[config.mk]
export PLATFORM = ihp-sg13g2
export DESIGN_NAME = pipeline_control_chain
export DESIGN_NICKNAME = d
export VERILOG_FILES = /design/src/rtl/pipeline_control_chain.sv
export SDC_FILE = /design/constraint.sdc
export NUM_CORES = 1
export LEC_CHECK = 0
export BUFFER_PORTS_ARGS = -buffer_cell sg13g2_buf_2
export CORE_MARGIN = 18
export CORE_UTILIZATION = 55
export DETAILED_ROUTE_END_ITERATION = 10
export HOLD_SLACK_MARGIN = 0.1
export PLACE_DENSITY = 0.84
export SKIP_LAST_GASP = 1
export SLEW_MARGIN = 25
export SYNTH_ARGS = -nofsm -noshare
export SYNTH_HDL_FRONTEND = slang
export SYNTH_SLANG_ARGS = --single-unit
[constraint.sdc]
create_clock -name clk -period 2.24 [get_ports clk]
set_input_delay 0.448 -clock clk [delete_from_list [all_inputs] [get_ports clk]]
set_output_delay 0.448 -clock clk [all_outputs]
set_load 0.01 [all_outputs]
[src/rtl/pipeline_control_chain.sv]
// Pipeline control chain: carries decoder control bundles through ID/EX, EX/MEM
// and MEM/WB, detects load-use hazards and generates EX-stage forwarding selects.
module pipeline_control_chain #(
  parameter int unsigned REG_ADDR_W = 5
) (
  input  logic                  clk,
  input  logic                  rstN,
  input  logic [1:0]            writeBackControl,
  input  logic [1:0]            memAccessControl,
  input  logic [3:0]            calculationControl,
  input  logic                  idValid,
  input  logic [REG_ADDR_W-1:0] idRs,
  input  logic [REG_ADDR_W-1:0] idRt,
  input  logic [REG_ADDR_W-1:0] idRd,
  input  logic                  branchTaken,
  output logic                  exRegDst,
  output logic                  exAluSrc,
  output logic [1:0]            exAluOp,
  output logic [1:0]            forwardA,
  output logic [1:0]            forwardB,
  output logic                  memRead,
  output logic                  memWrite,
  output logic                  memBranch,
  output logic [REG_ADDR_W-1:0] memDestReg,
  output logic                  wbRegWrite,
  output logic                  wbMemToReg,
  output logic [REG_ADDR_W-1:0] wbDestReg,
  output logic                  stall,
  output logic                  flushIfId
);

  localparam logic [1:0] ALU_OP_BRANCH = 2'b01;
  localparam logic [1:0] FWD_REGFILE   = 2'b00;
  localparam logic [1:0] FWD_EX_MEM    = 2'b10;
  localparam logic [1:0] FWD_MEM_WB    = 2'b01;

  typedef logic [REG_ADDR_W-1:0] reg_addr_t;

  typedef struct packed {
    logic      reg_write;
    logic      mem_to_reg;
    logic      mem_read;
    logic      mem_write;
    logic      reg_dst;
    logic [1:0] alu_op;
    logic      alu_src;
    reg_addr_t rs;
    reg_addr_t rt;
    reg_addr_t rd;
  } id_ex_t;

  typedef struct packed {
    logic      reg_write;
    logic      mem_to_reg;
    logic      mem_read;
    logic      mem_write;
    logic      branch;
    reg_addr_t dest;
  } ex_mem_t;

  typedef struct packed {
    logic      reg_write;
    logic      mem_to_reg;
    reg_addr_t dest;
  } mem_wb_t;

  id_ex_t    id_ex_q, id_ex_d;
  ex_mem_t   ex_mem_q, ex_mem_d;
  mem_wb_t   mem_wb_q, mem_wb_d;
  reg_addr_t ex_dest;
  logic      load_use;

  // Load in EX whose target is read by the instruction in ID.
  always_comb begin
    load_use = 1'b0;
    if (id_ex_q.mem_read && idValid &&
        ((id_ex_q.rt == idRs) || (id_ex_q.rt == idRt))) begin
      load_use = 1'b1;
    end
  end

  // A taken branch kills the dependent instruction anyway, so flush wins over stall.
  assign stall     = load_use && !branchTaken;
  assign flushIfId = branchTaken;

  // ID/EX next value: ID bundle, or a bubble when invalid, stalled or flushed.
  always_comb begin
    id_ex_d = '0;
    if (idValid && !stall && !branchTaken) begin
      id_ex_d.reg_write  = writeBackControl[1];
      id_ex_d.mem_to_reg = writeBackControl[0];
      id_ex_d.mem_read   = memAccessControl[1];
      id_ex_d.mem_write  = memAccessControl[0];
      id_ex_d.reg_dst    = calculationControl[3];
      id_ex_d.alu_op     = calculationControl[2:1];
      id_ex_d.alu_src    = calculationControl[0];
      id_ex_d.rs         = idRs;
      id_ex_d.rt         = idRt;
      id_ex_d.rd         = idRd;
    end
  end

  assign ex_dest = id_ex_q.reg_dst ? id_ex_q.rd : id_ex_q.rt;

  // EX/MEM next value: EX fields, or a bubble when the MEM branch is taken.
  always_comb begin
    ex_mem_d = '0;
    if (!branchTaken) begin
      ex_mem_d.reg_write  = id_ex_q.reg_write;
      ex_mem_d.mem_to_reg = id_ex_q.mem_to_reg;
      ex_mem_d.mem_read   = id_ex_q.mem_read;
      ex_mem_d.mem_write  = id_ex_q.mem_write;
      ex_mem_d.branch     = (id_ex_q.alu_op == ALU_OP_BRANCH);
      ex_mem_d.dest       = ex_dest;
    end
  end

  // MEM/WB next value: the branch itself never writes, so this stage is never flushed.
  always_comb begin
    mem_wb_d            = '0;
    mem_wb_d.reg_write  = ex_mem_q.reg_write;
    mem_wb_d.mem_to_reg = ex_mem_q.mem_to_reg;
    mem_wb_d.dest       = ex_mem_q.dest;
  end

  // Pipeline registers; reset fills every stage with a bubble.
  always_ff @(posedge clk or negedge rstN) begin
    if (!rstN) begin
      id_ex_q  <= '0;
      ex_mem_q <= '0;
      mem_wb_q <= '0;
    end else begin
      id_ex_q  <= id_ex_d;
      ex_mem_q <= ex_mem_d;
      mem_wb_q <= mem_wb_d;
    end
  end

  // Operand forwarding; the younger EX/MEM result beats MEM/WB, and $0 never matches.
  always_comb begin
    forwardA = FWD_REGFILE;
    forwardB = FWD_REGFILE;
    if (ex_mem_q.reg_write && (ex_mem_q.dest != '0) && (ex_mem_q.dest == id_ex_q.rs)) begin
      forwardA = FWD_EX_MEM;
    end else if (mem_wb_q.reg_write && (mem_wb_q.dest != '0) && (mem_wb_q.dest == id_ex_q.rs)) begin
      forwardA = FWD_MEM_WB;
    end
    if (ex_mem_q.reg_write && (ex_mem_q.dest != '0) && (ex_mem_q.dest == id_ex_q.rt)) begin
      forwardB = FWD_EX_MEM;
    end else if (mem_wb_q.reg_write && (mem_wb_q.dest != '0) && (mem_wb_q.dest == id_ex_q.rt)) begin
      forwardB = FWD_MEM_WB;
    end
  end

  assign exRegDst   = id_ex_q.reg_dst;
  assign exAluOp    = id_ex_q.alu_op;
  assign exAluSrc   = id_ex_q.alu_src;
  assign memRead    = ex_mem_q.mem_read;
  assign memWrite   = ex_mem_q.mem_write;
  assign memBranch  = ex_mem_q.branch;
  assign memDestReg = ex_mem_q.dest;
  assign wbRegWrite = mem_wb_q.reg_write;
  assign wbMemToReg = mem_wb_q.mem_to_reg;
  assign wbDestReg  = mem_wb_q.dest;

endmodule

==> results_dict.tcl, run 1 <==
set metrics [dict create \
    status "finished clean" \
    fin_nets 261 \
    num_rows 20 \
    synthSimpleGateAreaFrac 0.210 \
    hold_buffers 0 \
    clk_latency_ns 0.22 \
    cts_max_path_buffers 2 \
    finalCritPeriodShare 0.766 \
    path_delay_family "simple AND/OR/NAND/NOR gates" \
    synth_nets 199 \
    grt_pass1_vias 1347 \
    grt_first_pass_wirelength_um 9240 \
    clk_pin_slew_ns 0.04 \
    hpwlAfterDp_um 4800 \
    initialDrtViolationCount 103 \
    ys_ff_latch 40 \
    area_growth_pct 15.6 \
    slew_headroom 0.874 \
    endpoint_kind "primary output" \
    clock_sinks 40 \
    synth_comb_area_leader "simple AND/OR/NAND/NOR gates" \
    overflow 0 \
    drive_gt1_frac 0.272 \
    cts_root_buf "buf_4" \
    slowest_delay_ns 0.28 \
    drv_slew 0 \
    cp-start-kind "register" \
    synthCells 172 \
    synth_xor_area_frac 0.130 \
    die_x_um 114 \
    core_area_sq_um 5880 \
    cts_resized 0 \
    ys_types 19 \
    synth_common_cells "40 x dfrbpq_1, 29 x nand2_1, 24 x nor3_1" \
    die_y_um 114 \
    cts-htree-levels 3 \
    cts_setup_buffers 0 \
    setup_viol 0 \
    grt_max_degree 9 \
    globalplace.congestion 0.509 \
    cts_tree "built" \
    tap_cells 0 \
    path_max_fanout 7 \
    avgSynthCellArea_sq_um 19.5 \
    cp.required_ns 1.79 \
    route.detailed.drc 0 \
    synth_top_area_frac 0.584 \
    ys_top_cells_by_area "dfrbpq_1 58%, xor2_1 6.9%, nor3_1 6.5%" \
    antenna_cells 0 \
    fin_setup_tns_ns 0 \
    start_util 0.571 \
    wl_um 5990 \
    path_class "register to primary output" \
    io_pins 52 \
    arrival_ns 1.27 \
    yosysSeqAreaShare 0.584 \
    rsz0062_at_grt "false" \
    hold_viol_final 0 \
    drt.antenna.violating_nets 0 \
    power.leakage_nw 145 \
    grtUsageTotal 0.0669 \
    muxShareOfSynthArea 0 \
    min_path_type "register to register" \
    path_buf_inv 1 \
    synth-main-ff-cell "dfrbpq_1" \
    synth_compound_area_frac 0.0189 \
    path_cells "xnor2_1, nand4_1, nor3_2, or2_2, buf_2" \
    power.total_w 0.00138 \
    period_needed_ns 1.72 \
    peakVddDrop_mv 1.78 \
    drt-pass1-iter-count 4 \
    die_area_sq_um 13000 \
    viasPerCell 5.55 \
    cts-buffers-inserted 9 \
    io_buffers 51 \
    maxCapViolations 0 \
    fanout_violations 0 \
    yosysWarnings 1 \
    p_per_area_nw_per_um2 356 \
    max_slew.worst_pin.slew_ns 0.315 \
    wl_per_cell_um 25.8 \
    fmax_ghz 0.583 \
    syn_area_sq_um 3350 \
    cp_slowest_cell "dfrbpq_1" \
    skew_ns 0.00535 \
    yosysMostFrequentCell "dfrbpq_1" \
    yosys.area.top_type "dfrbpq_1" \
    vias 1288 \
    grt_antenna_before_repair 0 \
]
-- final timing paths --
check	start	to	slack, ns	depth (start not counted)
hold reg to reg	ex_mem_q[8]	wbMemToReg	0.20	0
setup reg to reg	id_ex_q[9]	exAluOp[1]	0.69	7
setup / recovery	id_ex_q[8]	stall	0.52	5
max in group asynchronous	rstN	id_ex_q[1]	1.26	3
hold / removal	ex_mem_q[8]	wbMemToReg	0.20	0
min in group asynchronous	rstN	id_ex_q[10]	0.43	1
-- per-layer routing --
layer	vias up	track usage	routed length [um]
Metal3	7	0.0930	2400
Metal4	0	0	32
Metal1	719	-	-
Metal2	562	0.186	3550
Metal5	-	0	0
-- where the power goes --
group / internal [W] / switching [W] / total [W]
clock: 0.000147 / 0.000142 / 0.000289
combinational: 0.0000427 / 0.0000424 / 0.0000851
sequential: 0.000992 / 0.0000132 / 0.00101
total: 0.00118 / 0.000197 / 0.00138
-- final cells by class --
class / count / area (sq um)
fillers: 296 / 2000
flip-flops and latches: 40 / 1960
multi-input cells: 115 / 1200
repair buffers: 67 / 579
clock buffers: 9 / 131
inverters: 1 / 5.44
-- cells by family (layout without fill, tap and decap cells) --
kind of cell    Yosys count  count (layout)
flops                    40              40
simple gates             78              78
xor+xnor                 30              30
compound gates            7               7
buf+inv                  17              77
-- worst register-to-register path, stage delays in order (launching register included) --
cell and delay [ns]:
dfrbpq_1 0.29, xnor2_1 0.13, nand4_1 0.17, nor3_2 0.22, buf_1 0.18, buf_1 0.15
buf_1 0.19, nor3_1 0.09
-- layout by cell type, fill, tap and decap left out, types with 4 or more instances in the layout --
cell type	netlist	layout
dfrbpq_1	40	40
nor3_1	24	24
nor2b_1	5	5
or4_1	4	4
buf_2	3	51
a21oi_1	5	5
xnor2_1	14	14
nand2b_1	5	5
buf_1	9	16
nand2_1	29	29
xor2_1	16	16
buf_4	0	9
nor4_1	4	4
-- sequential cells by signal, indices dropped and copies added (netlist names), 2 cells and up --
name and cells:
wbDestReg 5, memDestReg 5, id_ex_q 19, ex_mem_q 2, exAluOp 2
-- stage by stage --
stage	cells	utilization	setup slack (ns)	hold slack (ns)	instance area, sq um
6_report	232	0.660	0.525	0.195	3880
5_1_grt	232	0.660	0.384	0.206	3880
4_1_cts	232	0.660	0.515	0.196	3880
3_5_place_dp	223	0.637	0.556	0.185	3750
3_3_place_gp	223	0.637	0.574	0.186	3750
2_1_floorplan	172	-	0.755	0.184	3350
(Power assumes the default switching activity.)
==> run 2: changes to the inputs <==
--- a/config.mk
+++ b/config.mk
@@ -5,12 +5,13 @@
 export SDC_FILE = /design/constraint.sdc
 export NUM_CORES = 1
 export LEC_CHECK = 0
+export ABC_AREA = 1
 export BUFFER_PORTS_ARGS = -buffer_cell sg13g2_buf_2
 export CORE_MARGIN = 18
-export CORE_UTILIZATION = 55
+export CORE_UTILIZATION = 52
 export DETAILED_ROUTE_END_ITERATION = 10
 export HOLD_SLACK_MARGIN = 0.1
-export PLACE_DENSITY = 0.84
+export PLACE_DENSITY = 0.81
 export SKIP_LAST_GASP = 1
 export SLEW_MARGIN = 25
 export SYNTH_ARGS = -nofsm -noshare
==> constraint.sdc (replaced) <==
create_clock -name clk -period 1.63 [get_ports clk]
set_input_delay 0.326 -clock clk [delete_from_list [all_inputs] [get_ports clk]]
set_output_delay 0.326 -clock clk [all_outputs]
set_load 0.01 [all_outputs]
==> run 2 against run 1 <==
Effect of this change:
- clock skew fell by 0.00068 ns
- clock power rose by 36%
- cell count fell by 1.3%
- die area rose by 0.23%
- critical endpoint is now forwardB[0]
- highest routed layer is now Metal5
==> results_dict.tcl, run 2 <==
set metrics [dict create \
    grtUsageTotal 0.0581 \
    wl_metal2_um 2950 \
    cp.required_ns 1.30 \
    top_layer "Metal5" \
    slowest_delay_ns 0.28 \
    largest-register "id_ex_q" \
    syn_area_sq_um 3180 \
    clock_sinks 40 \
    fanout_violations 0 \
    largest_reg_flops 19 \
    globalplace.congestion 0.501 \
    die_y_um 114 \
    peakVddDrop_mv 2.13 \
    slew_headroom 0.914 \
    avgSynthCellArea_sq_um 19.4 \
    drive_gt1_frac 0.288 \
    wl_um 5130 \
    hold_viol_final 0 \
    path_cells "xnor2_1, nand3_1, nor4_1, nor2_1, buf_2" \
    synth_common_cells "40 x dfrbpq_1, 27 x nor2b_1, 15 x xor2_1" \
    p_per_area_nw_per_um2 506 \
    p_int_w 0.00165 \
    cp-start-kind "register" \
    die_area_sq_um 13000 \
    fin_nets 258 \
    switching_share 0.142 \
    min_path_type "register to register" \
    seq_power_share 0.724 \
    die_x_um 114 \
    synth_nets 191 \
    final_common_cell "buf_2" \
    synth_top_area_frac 0.616 \
    rsz0062_at_grt "false" \
    cts_resized 0 \
    wl_metal3_um 2140 \
    vias 1188 \
    path_delay_family "simple AND/OR/NAND/NOR gates" \
    hold_buffers 0 \
    ys_types 20 \
    antenna_cells 0 \
    endpoint_kind "primary output" \
    clk_latency_ns 0.22 \
    wl_metal4_um 15 \
    drv_slew 0 \
    fin_cells 229 \
    yosysMostFrequentCell "dfrbpq_1" \
    cts_setup_buffers 0 \
    setup_viol 0 \
    yosys.area.top_type "dfrbpq_1" \
    arrival_ns 1.08 \
    cts_max_path_buffers 2 \
    grt_max_degree 9 \
    start_util 0.541 \
    finalCritPeriodShare 0.865 \
    cp_slowest_cell "dfrbpq_1" \
    cts_tree "built" \
    fin_ws_ns 0.220 \
    synth-main-ff-cell "dfrbpq_1" \
    io_buffers 51 \
    yosysSeqAreaShare 0.616 \
    status "finished clean" \
    final_cell_mix "52 x buf_2, 40 x dfrbpq_1, 27 x nor2b_1" \
    period_needed_ns 1.41 \
    p_comb_frac 0.072 \
    area_growth_pct 19.3 \
    power.leakage_nw 152 \
    tap_cells 0 \
    core_area_sq_um 5880 \
    viasPerCell 5.19 \
    fin_setup_tns_ns 0 \
    num_rows 20 \
    power.clock.fraction 0.204 \
    cts_root_buf "buf_4" \
    maxCapViolations 0 \
    cts-buffers-inserted 9 \
    path_buf_inv 1 \
    switchingPower_w 0.000273 \
    drt-pass1-iter-count 4 \
    wl_per_cell_um 22.4 \
    max_slew.worst_pin.slew_ns 0.215 \
    fmax_ghz 0.709 \
    clk_pin_slew_ns 0.04 \
    io_pins 52 \
    path_max_fanout 5 \
    overflow 0 \
    route.detailed.drc 0 \
    yosysWarnings 1 \
    initialDrtViolationCount 67 \
    path_class "register to primary output" \
    ys_top_cells_by_area "dfrbpq_1 62%, nor2b_1 7.7%, xor2_1 6.8%" \
    grt_first_pass_wirelength_um 8110 \
    dpl.cell_count 220 \
    grt_pass1_vias 1250 \
    skew_ns 0.00468 \
    cts-htree-levels 3 \
    ys_ff_latch 40 \
    drt.antenna.violating_nets 0 \
    power.total_w 0.00192 \
    grt_antenna_before_repair 0 \
    synthCells 164 \
    pre_cts_ws_ns 0.246 \
    hpwlAfterDp_um 4120 \
]
==> run 2: final cells by class <==
class	count	area, sq um
fillers	289	2080
clock buffers	9	131
inverters	13	72.6
repair buffers	66	590
flip-flops and latches	40	1960
multi-input cells	101	1050
==> run 2: cells by family after synthesis <==
group | Yosys count | share of synthesized area
AOI/OAI and AO/OA | 12 | 0.0348
and+or+nand+nor | 62 | 0.170
buffers and inverters | 23 | 0.0559
xor gates and xnor gates | 27 | 0.123
DFF | 40 | 0.616
==> run 2: power groups by stage <==
| stage | Clock [W] | Sequential [W] | Combinational, W |
|---|---|---|---|
| after global routing | 0.000438 | 0.00139 | 0.000154 |
| after CTS | 0.000403 | 0.00139 | 0.000140 |
| after detailed placement | 0 | 0.00140 | 0.000140 |
| after floorplan | 0 | 0.00140 | 0.0000756 |
| final | 0.000392 | 0.00139 | 0.000138 |
| after global placement | 0 | 0.00140 | 0.000136 |
==> run 2: routing by layer <==
metal | track usage | vias up
Metal5 | 0 | -
Metal4 | 0 | 2
Metal3 | 0.0847 | 5
Metal2 | 0.156 | 510
Metal1 | - | 671
==> run 2: final timing paths <==
path	cells past startpoint	slack, ns	to	from
worst max-delay path	5	0.22	forwardB[0]	id_ex_q[9]
worst min-delay path	0	0.20	wbMemToReg	ex_mem_q[8]
worst max register to register	12	0.33	id_ex_q[11]	id_ex_q[6]
worst min register to register	0	0.20	wbMemToReg	ex_mem_q[8]
max in group asynchronous	2	1.01	id_ex_q[4]	rstN
min in group asynchronous	1	0.34	id_ex_q[19]	rstN
==> run 2: per-stage QoR <==
stage,hold slack [ns],cell area (sq um),utilization
floorplan,0.184,3180,-
global placement,0.185,3660,0.623
detailed placement,0.186,3670,0.624
CTS,0.197,3800,0.646
global route,0.200,3800,0.646
finish,0.195,3800,0.646
==> run 2: worst reg2reg max path: stages (launching register included) <==
cell and delay [ns]:
dfrbpq_1 0.28, inv_2 0.06, nand2_1 0.04, nand2_1 0.05, nor2_1 0.07, nand3_1 0.09
nand2_1 0.06, nand2_2 0.06, nand2_2 0.05, buf_2 0.08, buf_1 0.18, buf_8 0.13
nor2b_1 0.03
==> run 3: changes to the inputs <==
--- a/config.mk
+++ b/config.mk
@@ -11,7 +11,7 @@
 export CORE_UTILIZATION = 52
 export DETAILED_ROUTE_END_ITERATION = 10
 export HOLD_SLACK_MARGIN = 0.1
-export PLACE_DENSITY = 0.81
+export PLACE_DENSITY_LB_ADDON = 0.2
 export SKIP_LAST_GASP = 1
 export SLEW_MARGIN = 25
 export SYNTH_ARGS = -nofsm -noshare
==> run 3 against run 2 <==
Effect of this change:
- flip-flop and latch count unchanged
- setup slack got worse by 0.0012 ns
- cell count decreased by 2.2%
- final area fell by 1.4%
- clock skew barely moved
- combinational power down 3%
- largest cell class unchanged
==> results_dict.tcl, run 3 (synthesis results as in run 2) <==
set metrics [dict create \
    die_area_sq_um 13000 \
    p_comb_frac 0.070 \
    drive_gt1_frac 0.286 \
    clock_sinks 40 \
    p_int_w 0.00164 \
    clk_latency_ns 0.22 \
    drt.antenna.violating_nets 0 \
    globalplace.congestion 0.517 \
    arrival_ns 1.09 \
    drt-pass1-iter-count 4 \
    r2r-start "id_ex_q[6]" \
    viasPerCell 5.33 \
    grt_antenna_before_repair 0 \
    skew_ns 0.00493 \
    final_cell_mix "51 x buf_2, 40 x dfrbpq_1, 27 x nor2b_1" \
    clk_pin_slew_ns 0.04 \
    period_needed_ns 1.41 \
    cts_max_path_buffers 2 \
    grt_pass1_vias 1275 \
    cts_tree "built" \
    fin_setup_tns_ns 0 \
    power.leakage_nw 154 \
    tap_cells 0 \
    rrSetupSlack_ns 0.53 \
    slowest_delay_ns 0.25 \
    grtUsageTotal 0.0592 \
    slew_headroom 0.899 \
    fin_ws_ns 0.219 \
    largest-register "id_ex_q" \
    rsz0062_at_grt "false" \
    setup_viol 0 \
    whs_ns 0.202 \
    finalCritPeriodShare 0.866 \
    cp.required_ns 1.30 \
    stdcell_area_sq_um 3740 \
    io_pins 52 \
    overflow 0 \
    grt_first_pass_wirelength_um 8110 \
    hold_buffers 0 \
    vias 1193 \
    hold_viol_final 0 \
    min_path_type "register to register" \
    die_x_um 114 \
    area_growth_pct 17.6 \
    final.fill_count 299 \
    fin_cells 224 \
    endpoint_kind "primary output" \
    switchingPower_w 0.000281 \
    wl_metal4_um 37 \
    largest_reg_flops 19 \
    seq_power_share 0.722 \
    cts_root_buf "buf_4" \
    reg2reg_to "id_ex_q[12]" \
    cts-htree-levels 3 \
    drv_slew 0 \
    wl_metal3_um 2200 \
    cp-start-kind "register" \
    maxCapViolations 0 \
    core_area_sq_um 5880 \
    hold_end "wbMemToReg" \
    num_rows 20 \
    io_buffers 51 \
    start_util 0.541 \
    rr_worst_depth 10 \
    antenna_cells 0 \
    path_max_fanout 5 \
    fmax_ghz 0.709 \
    power.clock.fraction 0.208 \
    pre_cts_ws_ns 0.416 \
    die_y_um 114 \
    path_cells "xnor2_1, nand3_1, nor4_1, nor2_1, buf_2" \
    initialDrtViolationCount 69 \
    wl_per_cell_um 23.6 \
    cp_slowest_cell "dfrbpq_1" \
    grt_max_degree 9 \
    min_from "ex_mem_q[8]" \
    p_per_area_nw_per_um2 514 \
    wl_um 5290 \
    status "finished clean" \
    route.detailed.drc 0 \
    dpl.cell_count 215 \
    max_slew.worst_pin.slew_ns 0.252 \
    wl_metal2_um 3050 \
    cts-buffers-inserted 9 \
    fanout_violations 0 \
    final_common_cell "buf_2" \
    dpl_cell_area_sq_um 3610 \
    fin_nets 253 \
    path_class "register to primary output" \
    switching_share 0.146 \
    cts_resized 0 \
    cts_setup_buffers 0 \
    hpwlAfterDp_um 4260 \
    peakVddDrop_mv 4.17 \
    hold_depth 0 \
]
[run 3: cell types whose count changed in the layout (fill, tap and decap cells not counted), sizes merged]
cell,before,now
buf,75,70
[run 3: final cells by class]
| class | instances | area [sq um] | area share |
|---|---|---|---|
| timing repair buffer | 61 | 535 | 0.143 |
| sequential | 40 | 1960 | 0.524 |
| inverter | 13 | 72.6 | 0.0194 |
| multi-input combinational | 101 | 1050 | 0.279 |
| clock buffer | 9 | 131 | 0.0349 |
[run 3: worst max-delay path by stage]
stage	slack [ns]	start	to
floorplan	0.55	id_ex_q[7]	forwardB[0]
global placement	0.41	idRs[0]	stall
detailed placement	0.42	idRs[0]	stall
CTS	0.20	id_ex_q[7]	forwardB[0]
global route	0.12	id_ex_q[7]	forwardB[0]
finish	0.22	memDestReg[1]	forwardA[0]
[run 3: metrics by stage]
step,power [W],utilization
2_1_floorplan,0.00148,-
3_3_place_gp,0.00153,0.615
3_5_place_dp,0.00154,0.615
4_1_cts,0.00194,0.637
5_1_grt,0.00199,0.637
6_report,0.00192,0.637
[run 3: critical path: cells and delay by family, from the launching register on]
family,cells,cell delay (ns)
XOR/XNOR,1,0.12
buffers and inverters,1,0.10
flip-flops,1,0.25
AND/OR/NAND/NOR,3,0.40
[run 3: power groups by stage]
stage / registers (W) / clock network [W] / logic [W]
after floorplan: 0.00140 / 0 / 0.0000756
after global placement: 0.00140 / 0 / 0.000131
after detailed placement: 0.00140 / 0 / 0.000136
after CTS: 0.00139 / 0.000417 / 0.000136
after global routing: 0.00139 / 0.000449 / 0.000148
final: 0.00139 / 0.000400 / 0.000134
[run 3: metal layers]
metal | part of all wire | GRT usage | vias up
Metal3 | 0.42 | 0.0890 | 6
Metal4 | 0.0070 | 0 | 0
Metal2 | 0.58 | 0.156 | 523
Metal5 | 0 | 0 | -
Metal1 | - | - | 664
